$ cat config.mk
export PLATFORM = ihp-sg13g2
export DESIGN_NAME = rr_onehot_arb
export DESIGN_NICKNAME = d
export VERILOG_FILES = /design/src/rtl/rr_onehot_arb.sv
export SDC_FILE = /design/constraint.sdc
export NUM_CORES = 1
export LEC_CHECK = 0
export ABC_AREA = 1
export BUFFER_PORTS_ARGS = -buffer_cell sg13g2_buf_2
export CAP_MARGIN = 5
export CORE_AREA = 20 20 83 86
export CTS_CLUSTER_SIZE = 4
export DETAILED_ROUTE_END_ITERATION = 10
export DIE_AREA = 0 0 103 106
export PLACE_DENSITY_LB_ADDON = 0.25
export SLEW_MARGIN = 30
export SYNTH_ARGS = -nofsm -noshare
export SYNTH_HDL_FRONTEND = slang
export SYNTH_SLANG_ARGS = --single-unit
$ cat constraint.sdc
create_clock -name clk -period 1.25 [get_ports clk]
set_input_delay 0.125 -clock clk [delete_from_list [all_inputs] [get_ports clk]]
set_output_delay 0.125 -clock clk [all_outputs]
set_load 0.02 [all_outputs]
$ cat src/rtl/rr_onehot_arb.sv
// Round-robin arbiter producing a registered one-hot grant for a one-hot-select mux.
// Grants are held until ack_i or until the hold watchdog forces a release.
module rr_onehot_arb #(
  parameter int NUM_REQ  = 4,
  parameter int IDX_W    = $clog2(NUM_REQ),
  parameter int MAX_HOLD = 8
) (
  input  logic               clk,
  input  logic               reset_n,
  input  logic [NUM_REQ-1:0] req_i,
  input  logic               ack_i,
  output logic [NUM_REQ-1:0] gnt_o,
  output logic               gnt_valid_o,
  output logic [IDX_W-1:0]   gnt_idx_o,
  output logic               timeout_o
);

  localparam int CNT_W = (MAX_HOLD > 1) ? $clog2(MAX_HOLD) : 1;

  typedef enum logic {IDLE, GRANT} state_t;

  state_t             r_state;
  logic [IDX_W-1:0]   r_ptr;
  logic [CNT_W-1:0]   r_cnt;
  logic [NUM_REQ-1:0] r_gnt;
  logic [IDX_W-1:0]   r_idx;
  logic               r_valid;
  logic               r_timeout;

  logic               w_expire;
  logic [IDX_W-1:0]   w_nextPtr;
  logic [IDX_W-1:0]   w_searchPtr;
  logic [NUM_REQ-1:0] w_cand;
  logic               w_hit;
  logic [IDX_W-1:0]   w_sel;
  logic [NUM_REQ-1:0] w_onehot;

  assign w_expire  = (r_cnt == CNT_W'(MAX_HOLD - 1)) && !ack_i;
  assign w_nextPtr = (r_idx == IDX_W'(NUM_REQ - 1)) ? '0 : r_idx + 1'b1;

  // On a release edge the search starts past the current grantee and excludes it.
  assign w_searchPtr = (r_state == GRANT) ? w_nextPtr : r_ptr;
  assign w_cand      = (r_state == GRANT) ? (req_i & ~r_gnt) : req_i;

  always_comb begin
    int k;
    k     = 0;
    w_hit = 1'b0;
    w_sel = '0;
    for (int i = 0; i < NUM_REQ; i++) begin
      k = (int'(w_searchPtr) + i) % NUM_REQ;
      if (!w_hit && w_cand[IDX_W'(k)]) begin
        w_hit = 1'b1;
        w_sel = IDX_W'(k);
      end
    end
  end

  assign w_onehot = NUM_REQ'(1) << w_sel;

  always_ff @(posedge clk or negedge reset_n) begin
    if (!reset_n) begin
      r_state   <= IDLE;
      r_ptr     <= '0;
      r_cnt     <= '0;
      r_gnt     <= '0;
      r_idx     <= '0;
      r_valid   <= 1'b0;
      r_timeout <= 1'b0;
    end else begin
      r_timeout <= 1'b0;
      case (r_state)
        IDLE: begin
          if (w_hit) begin
            r_gnt   <= w_onehot;
            r_idx   <= w_sel;
            r_valid <= 1'b1;
            r_cnt   <= '0;
            r_state <= GRANT;
          end
        end
        GRANT: begin
          if (ack_i || w_expire) begin
            r_ptr     <= w_nextPtr;
            r_cnt     <= '0;
            r_timeout <= w_expire;
            if (w_hit) begin
              r_gnt <= w_onehot;
              r_idx <= w_sel;
            end else begin
              r_gnt   <= '0;
              r_valid <= 1'b0;
              r_state <= IDLE;
            end
          end else begin
            r_cnt <= r_cnt + 1'b1;
          end
        end
        default: r_state <= IDLE;
      endcase
    end
  end

  assign gnt_o       = r_gnt;
  assign gnt_valid_o = r_valid;
  assign gnt_idx_o   = r_idx;
  assign timeout_o   = r_timeout;

endmodule

* Word level (Yosys, flattened, before mapping)
Index checks and enable logic that the tools add are counted.
** Word-level totals
- Register bits :: 14
- Logic and storage cells :: 79
- Bits of input ports :: 7
- Output and inout port bits :: 8
** Cells by class
- Bitwise operators :: 3
- $lt $le $gt $ge :: 4
- Add/subtract/negate cells :: 5
- Reduce and logical (&&, ||, !) cells :: 12
- Equal/unequal tests :: 5
- Muxes and demuxes :: 42
- Shift-type cells :: 1
** Operators by type and width (number)
- $mux 1 :: 19
- $lt 2x4->1 const B :: 4
- $mux 2 :: 8
- $mux 4 :: 4
- $bmux 1 s2 :: 4
- $pmux 4 s2 :: 1
- $mux 3 :: 2
- $pmux 3 s2 :: 1
- $add 2x1->2 const B :: 2
- $add 2x2->2 const B :: 2
- $and 4x4->4 :: 1
- $logic_and 1x1->1 :: 4
- $logic_not 1->1 :: 4
- $ne 2x2->1 const B :: 2
- $not 4->4 :: 1
- $pmux 1 s2 :: 2
- $pmux 2 s2 :: 1
- $reduce_and 2->1 :: 2
- $shl 1x2->4 const A :: 1
- $add 3x1->3 const B :: 1
- $eq 3x3->1 const B :: 1
- $reduce_and 3->1 :: 1
- $eq 2x2->1 const B :: 1
- $ne 2x1->1 const B :: 1
- 2 further kinds :: 2

* Depth between registers and ports, before layout
Gate-level depths: netlist of run 1.
- Depth after elaboration :: 20
- Mapped depth :: 15
- Depth with buffers taken out :: 14

* Worst setup path after synthesis of run 1
Ideal clock, no wire load.
- Path kind :: flip-flop to flip-flop
- Start point :: register r_idx[0] (netlist: gnt_idx_o[0])
- End point :: register r_gnt[1] (netlist: gnt_o[1])
- Clock period less this slack :: 1346 ps
- Library setup time :: 127 ps
- Required time :: 1123 ps
- Path slack :: -96 ps
- Path buffers :: 0
- Stages on the path, launching flop included :: 14
- Arrival time :: 1218 ps
- Cell sequence :: dfrbpq_1 inv_1 nand2_1 nand3_1 nand2_1 inv_1 nand2_1 nand2_2 nand3_1 nand2_1 nor2b_2 nor2_2 nand2_2 o21ai_1
** On the way
- Longest elaborated chain between the ends :: 20
- Elaborated cells between the ends (all ways) :: 40
- Classes of those cells :: 4 x add/sub; 2 x eq/ne; 1 x shift; 26 x mux; 7 x reduce/logical
** RTL lines
- start: declaration :: line 26 : logic [IDX_W-1:0] r_idx;
- start signal: assignment :: line 76 : r_idx <= w_sel;
- start signal: assignment :: line 89 : r_idx <= w_sel;
- $add 2x1->2 or $eq 2x2->1 (tied branches) :: line 39 : assign w_nextPtr = (r_idx == IDX_W'(NUM_REQ - 1)) ? '0 : r_idx + 1'b1;
- $mux 2 (*) :: line 39
- $mux 2 (*) :: line 42 : assign w_searchPtr = (r_state == GRANT) ? w_nextPtr : r_ptr;
- branches (longest 17 deep; another with $add 2x1->2)
- end signal: assignment :: line 75 : r_gnt <= w_onehot;
- end signal: assignment :: line 88 : r_gnt <= w_onehot;
- end: declaration :: line 25 : logic [NUM_REQ-1:0] r_gnt;
Mark *: on every way between the ends. The select of a mux whose other input is x is not followed.
A chain may end at the register's enable or synchronous reset.

* Worst setup path after layout of run 1
- Start point :: register r_idx[0] (netlist: gnt_idx_o[0])
- End point :: register r_idx[0] (netlist: gnt_idx_o[0])
** On the way
- Longest elaborated chain between the ends :: 19
- Elaborated cells between the ends (all ways) :: 36
- Classes of those cells :: 4 x add/sub; 1 x eq/ne; 25 x mux; 6 x reduce/logical
** RTL lines
- branches (longest 16 deep; another with $add 2x1->2)
- $mux 2 (*) :: line 74, 87
- $mux 2 :: line 83 : if (ack_i || w_expire) begin
- $pmux 2 s2 (*) :: line 72 : case (r_state)
Marked as above.

==> run_results.csv, run 1 <==
group,metric,value,unit
critical_path,worstSetupEndpointType,"register",
logic_synthesis,syn_area,1637,µm²
critical_path,worst_ep_arrival_time,1.47,ns
global_route,overflow,0,
sta,fin_crit_sh,113.1,%
sta,hold-worst-slack,0.1710,ns
floorplan,die_w,103,µm
logic_synthesis,synth_top_area_share,41.91,%
floorplan,die-area,10920,µm²
clocking,cts-root-buf,"buf_2",
logic_synthesis,synth_seq_area_share,41.91,%
drt,postRouteAntennaNets,0,
sta,finClkSkew,0.008969,ns
outcome,outcome,"complete, but fails checks",
run,maxCapViolations,0,
critical_path,worst_setup_path_start_kind,"register",
sta,drv_slew,0,
critical_path,crit_top_cell,"buf_1",
clocking,htree_num_levels,1,
floorplan,initial_core_util,43.37,%
drt,wl_per_cell,18.50,µm
clocking,worstSkewPairLatency,0.19,ns
drt,wl_metal2,1897,µm
sta,tns,-1.360,ns
sta,finalSetupViolations,11,
drt,wl,3626,µm
logic_synthesis,avgSynthCellArea,12.99,µm²
cells_and_area,nFillCells,227,
cells_and_area,nets,204,
sta,slew_headroom,90.96,%
critical_path,path_class,"register to register",
place,dp_hpwl,2563,µm
logic_synthesis,synth_most_common_cell,"nand2_1",
floorplan,core,3774,µm²
logic_synthesis,synth_cells,126,
clocking,numClockSinks,14,
critical_path,worstPathCellList,"inv_2, buf_1, buf_1, buf_1, buf_1, buf_1, buf_1, buf_1, buf_1, buf_1, buf_1, buf_1, buf_1, buf_1, buf_2, o21ai_1",
logic_synthesis,synth.largest_area_cell,"dfrbpq_1",
outcome,violations,"negative setup slack",
clocking,clkTransAtPathRegs,0.08,ns
logic_synthesis,syn-num-nets,133,
sta,hold_viol,0,
place,portBuffers,14,
drt,highest_layer,"Metal4",
logic_synthesis,synthTopCellsByCount,"nand2_1 (44), dfrbpq_1 (14), nor2_1 (12), nand2_2 (10)",
global_route,grt_max_degree,9,
sta,tightest_slew,0.2267,ns
drt,metal3_length,1533,µm
drt,firstDrtPassIters,4,
place,pre_cts_slack,-0.1515,ns
logic_synthesis,yosys_warnings,1,
drt,vias_per_cell,5.393,
cells_and_area,drive_above_1_share,32.14,%
sta,rsz0062_at_grt,"yes",
clocking,cts_tree,"done",
clocking,cts_made_buffers,3,
floorplan,rows,16,
sta,drv_fanout,0,
logic_synthesis,synth.area.top_cells,"dfrbpq_1 (42%), nand2_1 (20%), nand2_2 (6.7%)",
critical_path,slowest_delay,0.23,ns
global_route,grt.total_usage,4.894,%
drt,drt_iter0_drc,66,
critical_path,path_max_fanout,4,
clocking,cts_buffer_depth,2,
global_route,grt_first_pass_wirelength,5918,µm
logic_synthesis,dominantRegCellSynth,"dfrbpq_1",
cells_and_area,syn_to_final_growth,37.69,%
drt,remaining_drc_errors,0,
global_route,grt_pass1_vias,1032,
drt,dr_wl_metal4,195,µm
critical_path,critical-path-slowest-cell,"dfrbpq_2",
logic_synthesis,ys_seq_elements,14,
drt,vias,1057,
place,gp_congestion,0.5164,
floorplan,io_pins,15,
cells_and_area,n_antenna_cell,0,
sta,setup_ws,-0.1640,ns
global_route,grt_antenna_before_repair,0,
clocking,hold_buffers,0,
logic_synthesis,ys_types,18,
min_path,hp-class,"primary input to asynchronous set/reset pin",
sta,fmax,707.2,MHz
floorplan,tap_cells,0,
floorplan,die_y,106,µm
sta,period_needed,1.414,ns
critical_path,worst-endpoint-required,1.31,ns
-- path summary, 6_finish.rpt --
| path | startpoint | end | slack [ns] | depth (start not counted) |
|---|---|---|---|---|
| worst max-delay path | gnt_idx_o[0] | gnt_idx_o[0] | -0.16 | 16 |
| worst min-delay path | reset_n | gnt_o[2] | 0.17 | 1 |
| worst max register to register | gnt_idx_o[0] | gnt_idx_o[0] | -0.16 | 16 |
| worst min register to register | r_cnt[2] | r_cnt[2] | 0.30 | 2 |
| max in group asynchronous | reset_n | r_ptr[0] | 0.77 | 2 |
| min in group clk | ack_i | timeout_o | 0.19 | 3 |
-- cell usage in the layout (no fill, tap or decap), types with 2 or more instances in the layout --
cell      count
a21oi_1       3
a21oi_2       3
buf_1        48
buf_2        21
dfrbpq_1     11
dfrbpq_2      3
inv_1         7
inv_2         3
nand2_1      32
nand2_2      22
nand3_1       9
nor2_1        9
nor2_2        6
nor2b_1       2
nor2b_2       2
o21ai_1       8
-- kinds of logic (layout without fill, tap and decap cells) --
group	after synthesis	after routing	synth area share (%)
xor gates and xnor gates	1	1	0.8869
buffers and inverters	11	81	6.208
AOI/OAI and AO/OA	14	14	7.761
and+or+nand+nor	86	86	43.24
DFF	14	14	41.91
-- flip-flops by register name (all words and copies together) (netlist names) --
| signal | count |
|---|---|
| r_ptr | 2 |
| timeout_o | 1 |
| r_state | 1 |
| r_cnt | 3 |
| gnt_o | 4 |
| gnt_idx_o | 2 |
| gnt_valid_o | 1 |
-- final cells by class --
type,count,area (µm²),share of cell area [%]
repair buffers,67,542.5,24.07
inverters,10,59.88,2.657
flip-flops and latches,14,691.3,30.68
multi-input cells,101,925.3,41.06
clock buffers,4,34.47,1.530
-- what timing repair did --
action	in CTS	in global routing
endpoints found under the setup margin	11	11
pin swaps	13	12
gates resized for setup	18	9
setup buffers	18	3
-- worst max-delay path: cells and delay by family, from the launching register on --
kind                   cells  cell delay [ns]
flip-flops                 1             0.23
buffers and inverters     15             0.98
AO/OA/AOI/OAI              1             0.08
-- layer usage --
metal / vias up / track usage [%]
Metal5: - / 0
Metal1: 547 / -
Metal3: 36 / 7.242
Metal2: 474 / 13.24
Metal4: 0 / 0
-- through the flow --
| step | utilization [%] | instance area (µm²) | std cells |
|---|---|---|---|
| after floorplan | - | 1642 | 126 |
| after global placement | 52.45 | 1980 | 173 |
| after detailed placement | 52.45 | 1980 | 173 |
| after CTS | 58.51 | 2208 | 194 |
| after global routing | 59.71 | 2253 | 196 |
| final | 59.71 | 2253 | 196 |
Power of run 1 is left out: the tool's default activity adds up to more than one toggle a clock period on the data nets, which glitch-free logic cannot reach.
==> run 2, diff against run 1 <==
- CELL_PAD_IN_SITES_DETAIL_PLACEMENT: not set -> 2
- CELL_PAD_IN_SITES_GLOBAL_PLACEMENT: not set -> 2
- CORE_AREA: 20 20 83 86 -> not set
- CORE_MARGIN: not set -> 20
- CORE_UTILIZATION: not set -> 37
- DIE_AREA: 0 0 103 106 -> not set
- clock period: 1.25 -> 1.65 ns (I/O delays scaled with it)
==> run_results.csv, run 2 (same netlist as run 1, synthesis figures left out) <==
group,metric,value,unit
outcome,outcome,"complete, no violations",
drt,metal3_length,1792,µm
drt,drt_iter0_drc,33,
floorplan,die-area,11340,µm²
sta,slew_headroom,92.22,%
floorplan,die_y,106.5,µm
global_route,grt.total_usage,4.941,%
sta,hold_viol,0,
sta,tightest_slew,0.1951,ns
drt,remaining_drc_errors,0,
drt,vias,904,
sta,finClkSkew,0.002837,ns
global_route,grt_first_pass_wirelength,6112,µm
clocking,cts_made_buffers,3,
place,dpl_cell_area,1747,µm²
cells_and_area,nFillCells,291,
drt,vias_per_cell,5.615,
cells_and_area,n_antenna_cell,0,
global_route,overflow,0,
cells_and_area,fin_area,1929,µm²
critical_path,worst_setup_path_start_kind,"register",
sta,finalSetupViolations,0,
global_route,grt_antenna_before_repair,0,
drt,wl_metal2,2354,µm
sta,fin_crit_sh,95.08,%
sta,drv_fanout,0,
place,gp_congestion,0.4938,
floorplan,tap_cells,0,
sta,period_needed,1.569,ns
place,dp_hpwl,3069,µm
floorplan,rows,16,
drt,postRouteAntennaNets,0,
clocking,cts-root-buf,"buf_2",
global_route,grt_max_degree,9,
global_route,grt_pass1_vias,990,
clocking,cts_tree,"done",
run,maxCapViolations,0,
cells_and_area,nets,170,
critical_path,worstSetupEndpointType,"register",
drt,wl,4154,µm
drt,firstDrtPassIters,4,
clocking,worstSkewPairLatency,0.17,ns
clocking,clkTransAtPathRegs,0.08,ns
drt,wl_per_cell,25.80,µm
clocking,htree_num_levels,1,
cells_and_area,syn_to_final_growth,17.85,%
critical_path,path_max_fanout,4,
floorplan,io_pins,15,
critical_path,worst-endpoint-required,1.71,ns
place,portBuffers,14,
cells_and_area,drive_above_1_share,27.95,%
cells_and_area,largest_reg_flops,4,
clocking,numClockSinks,14,
sta,drv_slew,0,
sta,fmax,637.4,MHz
floorplan,die_w,106.5,µm
critical_path,worst_ep_arrival_time,1.63,ns
min_path,hp-class,"primary input to register",
critical_path,path_class,"register to register",
cells_and_area,final_cell_mix,"nand2_1 (40), buf_2 (20), buf_1 (15)",
floorplan,core,4006,µm²
clocking,cts_buffer_depth,2,
clocking,hold_buffers,0,
cells_and_area,layout_commonest_cell,"nand2_1",
floorplan,initial_core_util,40.85,%
drt,dr_wl_metal4,7,µm
-- run 2: cell types whose count changed in the layout (fill, tap and decap cells not counted), sizes merged --
cell / before / now
buf: 71 / 36
-- run 2: cell type report --
cell class	count	area [µm²]	area share [%]
Timing Repair Buffer	33	286.7	14.86
Inverter	10	59.88	3.104
Multi-Input combinational cell	101	863.7	44.78
Clock buffer	3	27.22	1.411
Sequential cell	14	691.3	35.84
-- run 2: worst paths after layout --
check | from | slack (ns) | end | cells past startpoint
worst min-delay path | ack_i | 0.21 | timeout_o | 3
max in group asynchronous | reset_n | 1.15 | r_ptr[0] | 2
min in group asynchronous | reset_n | 0.23 | gnt_idx_o[1] | 1
worst min register to register | r_cnt[2] | 0.30 | r_cnt[2] | 2
worst max register to register | gnt_idx_o[1] | 0.08 | gnt_o[0] | 15
worst max-delay path | gnt_idx_o[1] | 0.08 | gnt_o[0] | 15
-- run 2: critical path, stage by stage (launching register included) --
cell      delay (ns)
dfrbpq_2        0.24
inv_1           0.06
nand2_2         0.04
nand3_1         0.12
buf_1           0.10
nand3_1         0.07
nand2_2         0.09
nand2_2         0.04
nand3_1         0.15
buf_1           0.11
buf_1           0.07
nand3_1         0.05
nand2_1         0.05
nor2b_1         0.11
nand3_1         0.11
nand2_1         0.05
-- run 2: timing repair --
action                     in CTS  in global routing
setup endpoints to repair       2                  9
gates resized for setup         0                 14
setup buffers                   3                 13
pin swaps                       1                  7
-- run 2: metrics by stage --
stage | util (%) | cells | setup slack, ns | TNS [ns] | hold slack [ns]
after detailed placement | 43.61 | 143 | 0.001770 | 0 | 0.2867
after global placement | 43.61 | 143 | 0.08031 | 0 | 0.2739
final | 48.14 | 161 | 0.08118 | 0 | 0.2148
after global routing | 48.14 | 161 | -0.03416 | -0.06874 | 0.2102
after floorplan | - | 126 | 0.3043 | 0 | 0.2613
after CTS | 44.84 | 149 | 0.05171 | 0 | 0.2117
-- run 2: routing by layer --
layer / part of all wire, % / track usage [%]
Metal5: 0 / 0
Metal4: 0.17 / 0
Metal3: 43 / 8.358
Metal2: 57 / 11.82
Power of run 2 is left out for the same reason.
==> run 3, diff against run 2 <==
- BUFFER_PORTS_ARGS: -buffer_cell sg13g2_buf_2 -> -buffer_cell sg13g2_buf_4
==> run_results.csv, run 3 (same netlist as run 1, synthesis figures left out) <==
group,metric,value,unit
clocking,cts_made_buffers,3,
critical_path,path_class,"register to register",
sta,hold-worst-slack,0.2003,ns
global_route,grt_max_degree,9,
place,dpl_cell_area,1823,µm²
cells_and_area,syn_to_final_growth,17.96,%
floorplan,initial_core_util,40.85,%
sta,tightest_slew,0.1970,ns
floorplan,die_y,106.5,µm
critical_path,path_max_fanout,6,
sta,finClkSkew,0.002318,ns
clocking,numClockSinks,14,
floorplan,tap_cells,0,
min_path,hp-class,"primary input to asynchronous set/reset pin",
floorplan,die-area,11340,µm²
critical_path,worst-endpoint-required,1.70,ns
cells_and_area,layout_commonest_cell,"nand2_1",
drt,firstDrtPassIters,3,
global_route,overflow,0,
floorplan,io_pins,15,
drt,wl,3943,µm
outcome,outcome,"complete, no violations",
sta,drv_slew,0,
critical_path,worst_setup_path_start_kind,"register",
critical_path,r2r_slack,0.08,ns
drt,drt_iter0_drc,28,
global_route,grt_antenna_before_repair,0,
drt,wl_per_cell,25.77,µm
floorplan,die_w,106.5,µm
sta,period_needed,1.573,ns
clocking,cts_buffer_depth,2,
cells_and_area,drive_above_1_share,26.80,%
sta,fmax,635.8,MHz
clocking,worstSkewPairLatency,0.17,ns
global_route,grt.total_usage,4.979,%
sta,hold_viol,0,
clocking,clkTransAtPathRegs,0.08,ns
drt,vias_per_cell,5.693,
drt,dr_wl_metal4,0,µm
critical_path,ff2ff_path_depth,13,
cells_and_area,fin_area,1931,µm²
floorplan,rows,16,
drt,vias,871,
cells_and_area,nFillCells,288,
critical_path,worst_ep_arrival_time,1.63,ns
critical_path,worstSetupEndpointType,"register",
floorplan,core,4006,µm²
sta,drv_fanout,0,
place,dp_hpwl,3155,µm
sta,setup_ws,0.07708,ns
cells_and_area,n_antenna_cell,0,
global_route,grt_first_pass_wirelength,6033,µm
sta,finalSetupViolations,0,
critical_path,r2r-end,"gnt_idx_o[1]",
sta,slew_headroom,92.14,%
run,maxCapViolations,0,
clocking,cts-root-buf,"buf_2",
clocking,cts_tree,"done",
drt,metal3_length,1683,µm
cells_and_area,nets,162,
place,pre_cts_slack,-0.03611,ns
drt,wl_metal2,2260,µm
drt,remaining_drc_errors,0,
place,portBuffers,14,
clocking,htree_num_levels,1,
global_route,grt_pass1_vias,966,
cells_and_area,largest_reg_flops,4,
place,gp_congestion,0.4911,
drt,postRouteAntennaNets,0,
sta,fin_crit_sh,95.33,%
critical_path,rr_startpoint,"r_state",
cells_and_area,final_cell_mix,"nand2_1 (43), buf_4 (16), nor2_1 (12)",
-- run 3: changes by cell type in the layout (fill, tap and decap cells not counted), sizes merged --
cell | before | now
buf | 36 | 28
-- run 3: worst max-delay path, cell delays in order (launching register included) --
cell and delay, ns:
dfrbpq_2 0.24, buf_4 0.12, nand3_1 0.14, nand2_2 0.10
nand2_1 0.09, nand2_2 0.06, nand2_2 0.06, nand3_1 0.06
buf_4 0.12, nand2_1 0.07, nor2b_2 0.11, nor2_2 0.10
buf_1 0.08, a21oi_1 0.09
-- run 3: area by class of cell --
type	instances	area, µm²	area share (%)
Multi-Input combinational cell	101	852.8	44.17
Timing Repair Buffer	25	301.2	15.60
Sequential cell	14	691.3	35.81
Inverter	10	58.06	3.008
Clock buffer	3	27.22	1.410
-- run 3: how the worst max path moves through the flow --
stage                            start      endpoint  cells past startpoint
final                          r_state  gnt_idx_o[1]                     13
after global placement         r_state      gnt_o[1]                     11
after floorplan           gnt_idx_o[0]      gnt_o[1]                     13
after global routing           r_state      gnt_o[3]                     14
after CTS                      r_state      gnt_o[2]                     13
after detailed placement       r_state      gnt_o[1]                     11
-- run 3: metal layers --
| metal | track usage [%] | part of all wire, % | vias up |
|---|---|---|---|
| Metal5 | 0 | 0 | - |
| Metal4 | 0 | 0 | 0 |
| Metal3 | 7.997 | 43 | 0 |
| Metal2 | 12.48 | 57 | 410 |
| Metal1 | - | - | 461 |
-- run 3: what timing repair did --
item	CTS	global route
setup buffers	1	6
gates resized for setup	0	8
cloned	0	0
pin swaps	1	2
setup endpoints to repair	7	9
hold buffers	0	0
-- run 3: through the flow --
step	utilization, %	cells	setup TNS, ns
2_1_floorplan	-	126	0
6_report	48.19	153	0
4_1_cts	46.56	147	0
3_3_place_gp	45.52	143	0
5_1_grt	48.19	153	-0.06998
3_5_place_dp	45.52	143	-0.08510
Power of run 3 is left out for the same reason.
